<file path="config.mk">
export PLATFORM = asap7
export DESIGN_NAME = module_mem_arbiter
export DESIGN_NICKNAME = d
export VERILOG_FILES = /design/src/rtl/module_mem_arbiter.sv
export SDC_FILE = /design/constraint.sdc
export NUM_CORES = 1
export LEC_CHECK = 0
export BUFFER_PORTS_ARGS = -buffer_cell BUFx2_ASAP7_75t_R
export CORE_ASPECT_RATIO = 1.5
export CORE_MARGIN = 2.5
export CORE_UTILIZATION = 49
export CORNER = BC
export DETAILED_ROUTE_END_ITERATION = 8
export HOLD_SLACK_MARGIN = 5.0
export PLACE_DENSITY = 0.78
export SETUP_SLACK_MARGIN = 15.0
export SYNTH_ARGS = -nofsm -noshare
export SYNTH_HDL_FRONTEND = slang
export SYNTH_SLANG_ARGS = --single-unit
</file>
<file path="constraint.sdc">
# times in ps, capacitances in fF
create_clock -name clk_i -period 440 [get_ports clk_i]
set_clock_uncertainty 20 [all_clocks]
set_input_delay 88 -clock clk_i [delete_from_list [all_inputs] [get_ports clk_i]]
set_output_delay 88 -clock clk_i [all_outputs]
set_load 10 [all_outputs]
</file>
<file path="src/rtl/module_mem_arbiter.sv">
// Two-master, single-port memory arbiter for the multicycle processor.
// Master 0 is the processor memory interface and master 1 is the loader or
// peripheral master. One transaction is in flight at a time, the fixed
// memory read latency is honoured, and the winning master gets a one-cycle
// acknowledge.
//
// Handshake: a master raises req with stable we/addr/wdata and holds req
// until it sees ack=1 for one cycle. Its rdata is valid during that ack
// cycle. The request is latched on grant, so later input changes (including
// an early req drop) do not affect the transaction in flight.
module module_mem_arbiter #(
    parameter int ADDR_W      = 32,
    parameter int DATA_W      = 32,
    parameter int MEM_LATENCY = 1
) (
    input  logic              clk_i,
    input  logic              rst_i,
    input  logic              m0_req_i,
    input  logic              m0_we_i,
    input  logic [ADDR_W-1:0] m0_addr_i,
    input  logic [DATA_W-1:0] m0_wdata_i,
    output logic [DATA_W-1:0] m0_rdata_o,
    output logic              m0_ack_o,
    input  logic              m1_req_i,
    input  logic              m1_we_i,
    input  logic [ADDR_W-1:0] m1_addr_i,
    input  logic [DATA_W-1:0] m1_wdata_i,
    output logic [DATA_W-1:0] m1_rdata_o,
    output logic              m1_ack_o,
    output logic              mem_en_o,
    output logic              mem_we_o,
    output logic [ADDR_W-1:0] mem_addr_o,
    output logic [DATA_W-1:0] mem_wdata_o,
    input  logic [DATA_W-1:0] mem_rdata_i,
    output logic              busy_o,
    output logic              owner_o,
    output logic [1:0]        dbg_state_o
);

    typedef enum logic [1:0] {
        ST_IDLE  = 2'd0,
        ST_ISSUE = 2'd1,
        ST_WAIT  = 2'd2,
        ST_ACK   = 2'd3
    } state_t;

    // The WAIT counter reaches zero in the cycle the read data is valid.
    localparam logic [2:0] LAT_LOAD = 3'(MEM_LATENCY - 1);

    state_t              state_q, state_d;
    logic                owner_q, owner_d;
    logic                last_q, last_d;
    logic                we_q, we_d;
    logic [ADDR_W-1:0]   addr_q, addr_d;
    logic [DATA_W-1:0]   wdata_q, wdata_d;
    logic [2:0]          cnt_q, cnt_d;
    logic [DATA_W-1:0]   rdata0_q, rdata0_d;
    logic [DATA_W-1:0]   rdata1_q, rdata1_d;
    logic                grant;

    // State and datapath registers; last_served resets to 1 so master 0 wins the first tie.
    always_ff @(posedge clk_i or negedge rst_i) begin
        if (!rst_i) begin
            state_q  <= ST_IDLE;
            owner_q  <= 1'b0;
            last_q   <= 1'b1;
            we_q     <= 1'b0;
            addr_q   <= '0;
            wdata_q  <= '0;
            cnt_q    <= '0;
            rdata0_q <= '0;
            rdata1_q <= '0;
        end else begin
            state_q  <= state_d;
            owner_q  <= owner_d;
            last_q   <= last_d;
            we_q     <= we_d;
            addr_q   <= addr_d;
            wdata_q  <= wdata_d;
            cnt_q    <= cnt_d;
            rdata0_q <= rdata0_d;
            rdata1_q <= rdata1_d;
        end
    end

    // Next-state logic: arbitration, request latching, latency count and read capture.
    always_comb begin
        state_d  = state_q;
        owner_d  = owner_q;
        last_d   = last_q;
        we_d     = we_q;
        addr_d   = addr_q;
        wdata_d  = wdata_q;
        cnt_d    = cnt_q;
        rdata0_d = rdata0_q;
        rdata1_d = rdata1_q;
        grant    = 1'b0;
        case (state_q)
            ST_IDLE: begin
                if (m0_req_i || m1_req_i) begin
                    // On a tie the master that was not served last wins.
                    grant   = (m0_req_i && m1_req_i) ? ~last_q : m1_req_i;
                    owner_d = grant;
                    last_d  = grant;
                    we_d    = grant ? m1_we_i    : m0_we_i;
                    addr_d  = grant ? m1_addr_i  : m0_addr_i;
                    wdata_d = grant ? m1_wdata_i : m0_wdata_i;
                    state_d = ST_ISSUE;
                end
            end
            ST_ISSUE: begin
                if (we_q) begin
                    state_d = ST_ACK;
                end else begin
                    cnt_d   = LAT_LOAD;
                    state_d = ST_WAIT;
                end
            end
            ST_WAIT: begin
                if (cnt_q == 3'd0) begin
                    if (owner_q) begin
                        rdata1_d = mem_rdata_i;
                    end else begin
                        rdata0_d = mem_rdata_i;
                    end
                    state_d = ST_ACK;
                end else begin
                    cnt_d = cnt_q - 3'd1;
                end
            end
            ST_ACK: begin
                state_d = ST_IDLE;
            end
            default: begin
                state_d = ST_IDLE;
            end
        endcase
    end

    // Outputs decoded from registered state so reset clears strobes and acks immediately.
    always_comb begin
        mem_en_o    = (state_q == ST_ISSUE);
        mem_we_o    = we_q;
        mem_addr_o  = addr_q;
        mem_wdata_o = wdata_q;
        m0_ack_o    = (state_q == ST_ACK) && !owner_q;
        m1_ack_o    = (state_q == ST_ACK) && owner_q;
        m0_rdata_o  = rdata0_q;
        m1_rdata_o  = rdata1_q;
        busy_o      = (state_q != ST_IDLE);
        owner_o     = owner_q;
        dbg_state_o = state_q;
    end

endmodule

</file>
==> flow_summary.ini, run 1 <==
[run_status]
outcome = complete, no violations

[setup_path]
slowest_delay_ps = 66
cp_slowest_cell = DFFASRHQNx1
setup.worst_path.start = dbg_state_o[0]$_DFFE_PN0P_
ff2ff_setup_slack_ps = 168
cp_num_buf_inv = 2
cp_max_fo = 10
r2r_cells = 5
worstPathRequired_ps = 332
crit_family = flip-flops
critical_path_class = flop to output port
cp-end-kind = output port
endpoint = mem_en_o
timing.rr.start = dbg_state_o[1]$_DFFE_PN0P_
cp.arrival_ps = 209
reg2reg_to = mem_addr_o[27]$_DFFE_PN0P_
critPathLaunchType = flop
crit_chain = INVx1 > AND2x2 > BUFx2
path_depth = 3

[clock_tree]
cts_inserted_buffers = 17
cts_sinks = 136
cts_setup_buffers = 0
cts.path.max_buffers = 2
clock-root-buffer = BUFx4
clk_pin_slew_ps = 11
clkLatencyLatePin_ps = 62
cts_tree = built
post_cts_resize_count = 0
postCtsHoldBufs = 0
h-tree-depth = 4

[die]
core_um2 = 197
start_util_pct = 50.3
die_area_um2 = 372
fp-row-count = 63
io_pins = 302
die_w_um = 16.6
die_y_um = 22.4

[timing]
period_share_pct = 72.1
fin_hold_ws_ps = 16.0
slew_headroom_pct = 28.0
tightest_slew_ps = 230
rsz0062_at_grt = no
finalSetupTns_ps = 0
hold_viol_final = 0
min_period_ps = 317
finalMaxSlewViolations = 0
setup_ws_ps = 123
max_freq_ghz = 3.15
finalSetupViolCount = 0

[drt]
wl_per_cell_um = 2.24
routed-via-count = 7555
post-route-drc-count = 0
postRouteAntennaNets = 0
wl_m3_um = 1110
wl_m2_um = 822
wl_m4_um = 449
vias_per_cell = 6.14
dr.first_iter.drc_count = 250
firstDrtPassIters = 4
wl_um = 2760
routed.top_layer = M5

[final_layout]
drive_gt1_share_pct = 32.4
syn_to_final_growth_pct = 34.3
diodes = 0
finish.net_count = 1259

[power]
leakagePower_nw = 58.9
irDropWorstVdd_mv = 8.02
p_total_mw = 3.40
cellPowerDensity_mw_per_mm2 = 25600

[yosys]
synth_common_cells = INVx1 (137), DFFASRHQNx1 (136), NAND2x1 (67), AO21x1 (66), AOI21x1 (66)
syn_area_per_cell_um2 = 0.148
synthFlopType = DFFASRHQNx1
async_flop_share_pct = 100
synth_cell_types = 26
yosysMostFrequentCell = INVx1
yosys_register_bits = 136
synth_warnings = 1
syn_inst = 668
yosys.area.top_type_share_pct = 52.1
yosys.area.top_type = DFFASRHQNx1
ys_top_cells_by_area = DFFASRHQNx1 (52%), AOI22x1 (9.6%), AOI21x1 (7.8%), INVx1 (6.1%), NAND2x1 (5.9%)
synth_area_um2 = 98.9
yosysSeqAreaShare_pct = 52.1

[placed_design]
portBuffers = 301
hpwl_um = 2240
pre_cts_ws_ps = 149
place_congestion = 0.562

[global_route]
grt_pass1_wl_um = 4120
grt_overflow = 0
grt_max_degree = 70
first_global_vias = 7182
grt_usage_pct = 8.89

[min_path]
holdCritPathClass = primary input to asynchronous set/reset pin

[run]
cap_violations = 0
## state kept, by name (all words and copies together) (netlist names)
signal / cells
dbg_state_o: 2
last_q: 1
mem_addr_o: 32
cnt_q: 3
owner_o: 1
m0_rdata_o: 32
mem_we_o: 1
mem_wdata_o: 32
m1_rdata_o: 32
## power by group
group	total (mW)	leakage, nW	internal, mW	switching [mW]
Sequential	0.980	15.9	0.796	0.184
Combinational	1.92	38.0	0.565	1.35
Clock	0.497	4.89	0.314	0.182
## worst min-delay path by stage
stage,end,slack (ps),cells after the start
final,m0_rdata_o[10]$_DFFE_PN0P_,16,1
after global routing,m1_rdata_o[8]$_DFFE_PN0P_,14,1
after global placement,mem_wdata_o[30]$_DFFE_PN0P_,18,1
after detailed placement,mem_wdata_o[27]$_DFFE_PN0P_,18,1
after floorplan,mem_wdata_o[19]$_DFFE_PN0P_,17,1
after CTS,m1_rdata_o[8]$_DFFE_PN0P_,18,2
## metrics by stage
stage	instances	util [%]	cell area [µm²]
3_3_place_gp	1200	64.9	128
3_5_place_dp	1200	64.9	128
4_1_cts	1230	67.6	133
2_1_floorplan	803	-	105
6_report	1230	67.6	133
5_1_grt	1230	67.6	133
## area by class of cell
cell class                      count  area (µm²)
Clock inverter                      4       0.350
Tie cell                          136        5.95
Tap cell                          126        3.67
Inverter                          138        6.05
Sequential cell                   136        51.6
Clock buffer                       26        4.93
Fill cell                        1088        63.7
Timing Repair Buffer              316        23.7
Multi-Input combinational cell    348        36.6
## routing by layer
metal / global-route usage, % / up-vias
M2: 16.1 / 3897
M3: 14.6 / 611
M5: 7.48 / 0
M7: 0 / -
M1: - / 2831
M4: 6.61 / 216
M6: 0 / 0
## logic make-up (layout without fill, tap and decap cells)
group,count (synthesis),count (layout),synth area share (%)
other,1,136,0.0442
AND/OR/NAND/NOR,143,143,12.7
AO/OA/AOI/OAI,205,205,24.2
flip-flops,136,136,52.1
buffers and inverters,183,484,10.9
## cells in the final DEF, fill, tap and decap left out, drive strengths merged
master and instances:
DFFASRHQN 136, AO21 66, AOI22 65, NOR2 65, BUF 342, AOI21 66
OA211 1, OAI21 1, OR2 1, OR3 2, OA21 1, NAND2 68
AND2 3, OAI22 1, AO221 1, AO32 3, TIEHI 136, AND3 2
AND4 2, INV 142
Power figures use the tool's default switching activity.
==> run 2, diff against run 1 <==
ABC_AREA = 1   (was not set)
CORE_UTILIZATION = 48   (was 49)
clock period = 288 ps   (was 440 ps; I/O delays follow)
==> run 2 against run 1 <==
  * Global-route usage up 1.3 points
  * Non-clock buffer count up 330
  * Design area up 32%
==> flow_summary.ini, run 2 <==
[setup_path]
cp.arrival_ps = 185
cp_max_fo = 4
critPathLaunchType = flop
slowest_delay_ps = 51
crit_chain = INVx4 > NAND2x1 > NOR2x1 > BUFx2
setup.worst_path.start = dbg_state_o[1]$_DFFE_PN0P_
critical_path_class = flop to output port
cp-end-kind = output port
cp_slowest_cell = DFFASRHQNx1
timing.rr.start = dbg_state_o[1]$_DFFE_PN0P_
worstPathRequired_ps = 210

[min_path]
holdCritPathClass = primary input to flop
hp-start = mem_rdata_i[30]

[die]
io_pins = 302
start_util_pct = 48.7
core_um2 = 240
die_y_um = 24.1
die_w_um = 17.7
die_area_um2 = 428
fp-row-count = 70

[final_layout]
seq_area_um2 = 51.6
layout_commonest_cell = BUFx2
syn_to_final_growth_pct = 50.2
post-route-util_pct = 73.2
finish.net_count = 1735
final_cell_mix = BUFx2 (620), OAI21x1 (199), NAND2x1 (138), INVx1 (137)
final_cell_area_um2 = 175
drive_gt1_share_pct = 43.7
fin_cells = 1722
num-fill-cells = 1002
diodes = 0
multi_input_area_um2 = 54.0

[clock_tree]
clkLatencyLatePin_ps = 63
post_cts_resize_count = 0
h-tree-depth = 4
cts_tree = built
cts.path.max_buffers = 2
clk_pin_slew_ps = 12
cts_sinks = 136
cts_inserted_buffers = 17
clock-root-buffer = BUFx4

[drt]
dr.first_iter.drc_count = 281
wl_um = 3740
vias_per_cell = 6.15
wl_per_cell_um = 2.17
wl_m4_um = 698
firstDrtPassIters = 4
routed-via-count = 10600
postRouteAntennaNets = 0
wl_m3_um = 1740
post-route-drc-count = 0
wl_m2_um = 1120

[power]
switchingPower_mw = 3.34
switching_share_pct = 53.4
leakagePower_nw = 84.5
p_int_mw = 2.91
p_total_mw = 6.26
cellPowerDensity_mw_per_mm2 = 35700
p_seq_share_pct = 21.9
p_comb_share_pct = 66.2
irDropWorstVdd_mv = 8.17
power.share.clock_pct = 12.0

[timing]
finalSetupTns_ps = 0
rsz0062_at_grt = no
finalSetupViolCount = 0
min_period_ps = 262
fin_hold_ws_ps = 7.28
hold_viol_final = 0
tightest_slew_ps = 146
max_freq_ghz = 3.81
finalMaxSlewViolations = 0
period_share_pct = 91.1
slew_headroom_pct = 54.3
setup_ws_ps = 25.7

[yosys]
synthFlopType = DFFASRHQNx1
yosys.area.top_type_share_pct = 44.1
async_flop_share_pct = 100
synth_common_cells = OAI21x1 (199), INVx1 (140), NAND2x1 (138), DFFASRHQNx1 (136), NOR2x1 (74)
synth_area_um2 = 117
yosys_register_bits = 136
yosysSeqAreaShare_pct = 44.1
yosysMostFrequentCell = OAI21x1
yosys.area.top_type = DFFASRHQNx1
synth_warnings = 1
ys_top_cells_by_area = DFFASRHQNx1 (44%), OAI21x1 (20%), NAND2x1 (10%), NAND3x1 (9.3%), NOR2x1 (5.5%)
synth_cell_types = 21
syn_area_per_cell_um2 = 0.142
syn_inst = 825

[placed_design]
hpwl_um = 2480
place_congestion = 0.556
placed_cells = 1370
placed_area_um2 = 147
pre_cts_ws_ps = 56.1
portBuffers = 301

[run]
cap_violations = 0

[global_route]
grt_overflow = 0
grt_pass1_wl_um = 5570
first_global_vias = 10100
grt_usage_pct = 10.2
grt_max_degree = 67

[run_status]
outcome = complete, no violations
[run 2: changes by cell type after synthesis, sizes merged, moves of 3 or more]
cell   previous run  this run
NAND2            68       141
AO32              3         0
NOR2             65        75
BUF              45        56
NAND3             0        68
AOI21            66         1
AO21             66         1
AOI22            65         0
OAI21             1       199
INV             138       142
[run 2: final timing paths]
path / cells after the start / endpoint / slack (ps)
min in group asynchronous: 4 / m1_rdata_o[12]$_DFFE_PN0P_ / 14
hold / removal: 4 / m0_rdata_o[30]$_DFFE_PN0P_ / 7
setup reg to reg: 7 / mem_addr_o[9]$_DFFE_PN0P_ / 45
max in group asynchronous: 4 / last_q$_DFFE_PN1P_ / 178
hold reg to reg: 1 / last_q$_DFFE_PN1P_ / 21
setup / recovery: 4 / m0_ack_o / 26
[run 2: power by group through the flow]
stage	clock [mW]	sequential, mW	combinational, mW
floorplan	0	1.37	3.11
global placement	0	1.39	3.74
detailed placement	0	1.39	3.75
CTS	0.754	1.36	4.10
global route	0.775	1.39	4.28
finish	0.748	1.37	4.14
[run 2: cell type report]
cell class	instances	share of cell area, %
tie	136	3.39
timing repair buffer	646	27.5
sequential	136	29.4
clock inverter	5	0.224
multi-input combinational	490	30.8
inverter	142	3.61
clock buffer	27	2.73
tap	140	2.33
[run 2: kinds of logic (layout without fill, tap and decap cells)]
kind of cell / count (synthesis) / in the layout / share of synthesized area [%]
DFF: 136 / 136 / 44.1
and+or+nand+nor: 287 / 287 / 25.9
other: 1 / 136 / 0.0374
AOI/OAI and AO/OA: 203 / 203 / 20.3
buffers and inverters: 198 / 820 / 9.63
[run 2: critical path: cells and delay by family, from the launching register on]
kind          cells  cell delay, ps
simple gates      2              30
flops             1              51
buf+inv           2              38
[run 2: layer usage]
metal,GRT usage (%),vias to the layer above,share of wire (%)
M7,0,-,0
M6,0,0,0
M5,3.51,2,4.7
M4,7.62,151,19
M3,19.8,944,47
M2,19.5,5581,30
M1,-,3912,-
[run 2: what timing repair did]
| action | in CTS | in global routing |
|---|---|---|
| hold buffers | 282 | 33 |
| hold endpoints to repair | 149 | 38 |
| setup buffers | 5 | 0 |
| setup endpoints to repair | 2 | 0 |
==> run 3, diff against run 2 <==
clock period = 213 ps   (was 288 ps; I/O delays follow)
==> run 3 against run 2 <==
  * The run now ends with negative setup slack unresolved
  * Final cell count is 24% higher
  * Design area is 34% higher
  * Sequential power grew 48%
  * Critical path depth unchanged
  * Global-route usage up 3.1 points
  * Register-to-register slack lost 86 ps
  * Core utilization grew 25 points
  * Clock power rose by 47%
  * Critical path type is now flop to flop
  * Largest cell class is now buffers
==> flow_summary.ini, run 3 (synthesis results as in run 2) <==
[placed_design]
place_congestion = 0.559
hpwl_um = 2520
placed_cells = 1386
portBuffers = 301

[final_layout]
fin_cells = 2143
drive_gt1_share_pct = 65.4
diodes = 0
final_cell_mix = BUFx2 (657), BUFx3 (208), OAI21x1 (199), BUFx6f (165)
num-fill-cells = 260
finish.net_count = 2156
syn_to_final_growth_pct = 101
layout_commonest_cell = BUFx2

[drt]
wl_per_cell_um = 3.16
wl_m3_um = 3280
firstDrtPassIters = 4
dr.first_iter.drc_count = 261
wl_m4_um = 1280
post-route-drc-count = 0
postRouteAntennaNets = 0
vias_per_cell = 6.97
routed-via-count = 14900
wl_m2_um = 1680
wl_um = 6780

[setup_path]
timing.rr.start = last_q$_DFFE_PN1P_
r2r_cells = 4
worstPathRequired_ps = 251
endpoint = mem_wdata_o[10]$_DFFE_PN0P_
critPathLaunchType = flop
cp.arrival_ps = 292
cp_slowest_cell = DFFASRHQNx1
cp-end-kind = flop
reg2reg_to = mem_wdata_o[10]$_DFFE_PN0P_
critical_path_class = flop to flop
cp_max_fo = 66
crit_top_cell = OAI21x1
crit_chain = OA21x2 > BUFx24 > OAI21x1 > OAI21x1
ff2ff_setup_slack_ps = -41
setup.worst_path.start = last_q$_DFFE_PN1P_
slowest_delay_ps = 50

[timing]
hold_viol_final = 0
finalMaxSlewViolations = 0
slew_headroom_pct = 27.7
min_period_ps = 254
max_freq_ghz = 3.94
finalSetupViolCount = 142
setup_ws_ps = -40.9
rsz0062_at_grt = yes
tightest_slew_ps = 232
period_share_pct = 119

[global_route]
grt_usage_pct = 13.4
grt_overflow = 0
grt_max_degree = 67
first_global_vias = 11700
grt_pass1_wl_um = 7140

[power]
cellPowerDensity_mw_per_mm2 = 50300
switching_share_pct = 49.6
power.share.clock_pct = 9.3
p_seq_share_pct = 17.2
p_comb_share_pct = 73.5
leakagePower_nw = 140
irDropWorstVdd_mv = 16.7
p_total_mw = 11.8
switchingPower_mw = 5.84
p_int_mw = 5.94

[run_status]
outcome = finished, violations left
failed_checks = negative setup slack

[die]
start_util_pct = 48.7
die_w_um = 17.7
core_um2 = 240
die_area_um2 = 428
io_pins = 302
fp-row-count = 70
die_y_um = 24.1

[clock_tree]
cts.path.max_buffers = 2
cts_sinks = 136
cts_tree = built
clock-root-buffer = BUFx4
h-tree-depth = 4
clk_pin_slew_ps = 14
cts_inserted_buffers = 17
clkLatencyLatePin_ps = 67

[run]
cap_violations = 0

[min_path]
holdCritPathClass = primary input to flop
run 3: worst max-delay path: cells and delay by family (launching register included):
| family | cells | cell delay [ps] |
|---|---|---|
| AOI/OAI and AO/OA | 3 | 76 |
| buffers and inverters | 1 | 23 |
| DFF | 1 | 50 |
run 3: power groups by stage:
stage                     Combinational [mW]  Clock, mW  Sequential (mW)
after floorplan                         4.35          0             1.85
after global placement                  5.25          0             1.86
after detailed placement                5.28          0             1.87
after CTS                               7.46       1.06             1.94
after global routing                    8.79       1.11             2.04
final                                   8.66       1.10             2.03
run 3: timing repair:
item                                    4_1_cts  5_1_grt
hold buffers                                311      182
cloned                                       17        5
endpoints found under the hold margin       209       65
pin swaps                                    26       45
endpoints found under the setup margin      260      271
resized for setup                           638       43
setup buffers                               118       92
run 3: through the flow:
step / util, % / worst slack, ps / TNS (ps) / instance area [µm²] / hold slack, ps
floorplan: - / -4.71 / -384 / 125 / -3.19
global placement: 63.0 / -0.631 / -2.59 / 151 / 19.0
detailed placement: 63.0 / -3.06 / -23.0 / 151 / 18.9
CTS: 87.6 / -19.2 / -137 / 210 / -27.9
global route: 97.7 / -41.6 / -3110 / 234 / 6.68
finish: 97.7 / -40.9 / -2689 / 234 / 7.64
run 3: routing by layer:
layer	GRT usage, %	part of all wire (%)	vias up
M3	27.5	48	2115
M5	4.58	7.9	11
M6	0	0.074	6
M2	24.8	25	7687
M7	0	0.074	-
M1	-	-	4747
M4	8.58	19	373
run 3: worst min-delay path by stage:
stage | depth (start not counted) | end | start | slack, ps
3_3_place_gp | 1 | last_q$_DFFE_PN1P_ | last_q$_DFFE_PN1P_ | 19
3_5_place_dp | 1 | last_q$_DFFE_PN1P_ | last_q$_DFFE_PN1P_ | 19
5_1_grt | 6 | mem_addr_o[24]$_DFFE_PN0P_ | m0_addr_i[24] | 7
2_1_floorplan | 0 | last_q$_DFFE_PN1P_ | rst_i | -3
6_report | 6 | mem_addr_o[25]$_DFFE_PN0P_ | m1_addr_i[25] | 8
4_1_cts | 3 | mem_wdata_o[26]$_DFFE_PN0P_ | m0_wdata_i[26] | -28
run 3: layout make-up:
type,count,area (µm²),area share [%]
well taps,140,4.08,1.74
clock inverters,10,0.948,0.405
tie cells,136,5.95,2.54
flip-flops and latches,136,51.6,22.0
multi-input cells,491,58.8,25.1
clock buffers,22,4.48,1.91
inverters,142,8.30,3.54
repair buffers,1066,100,42.7
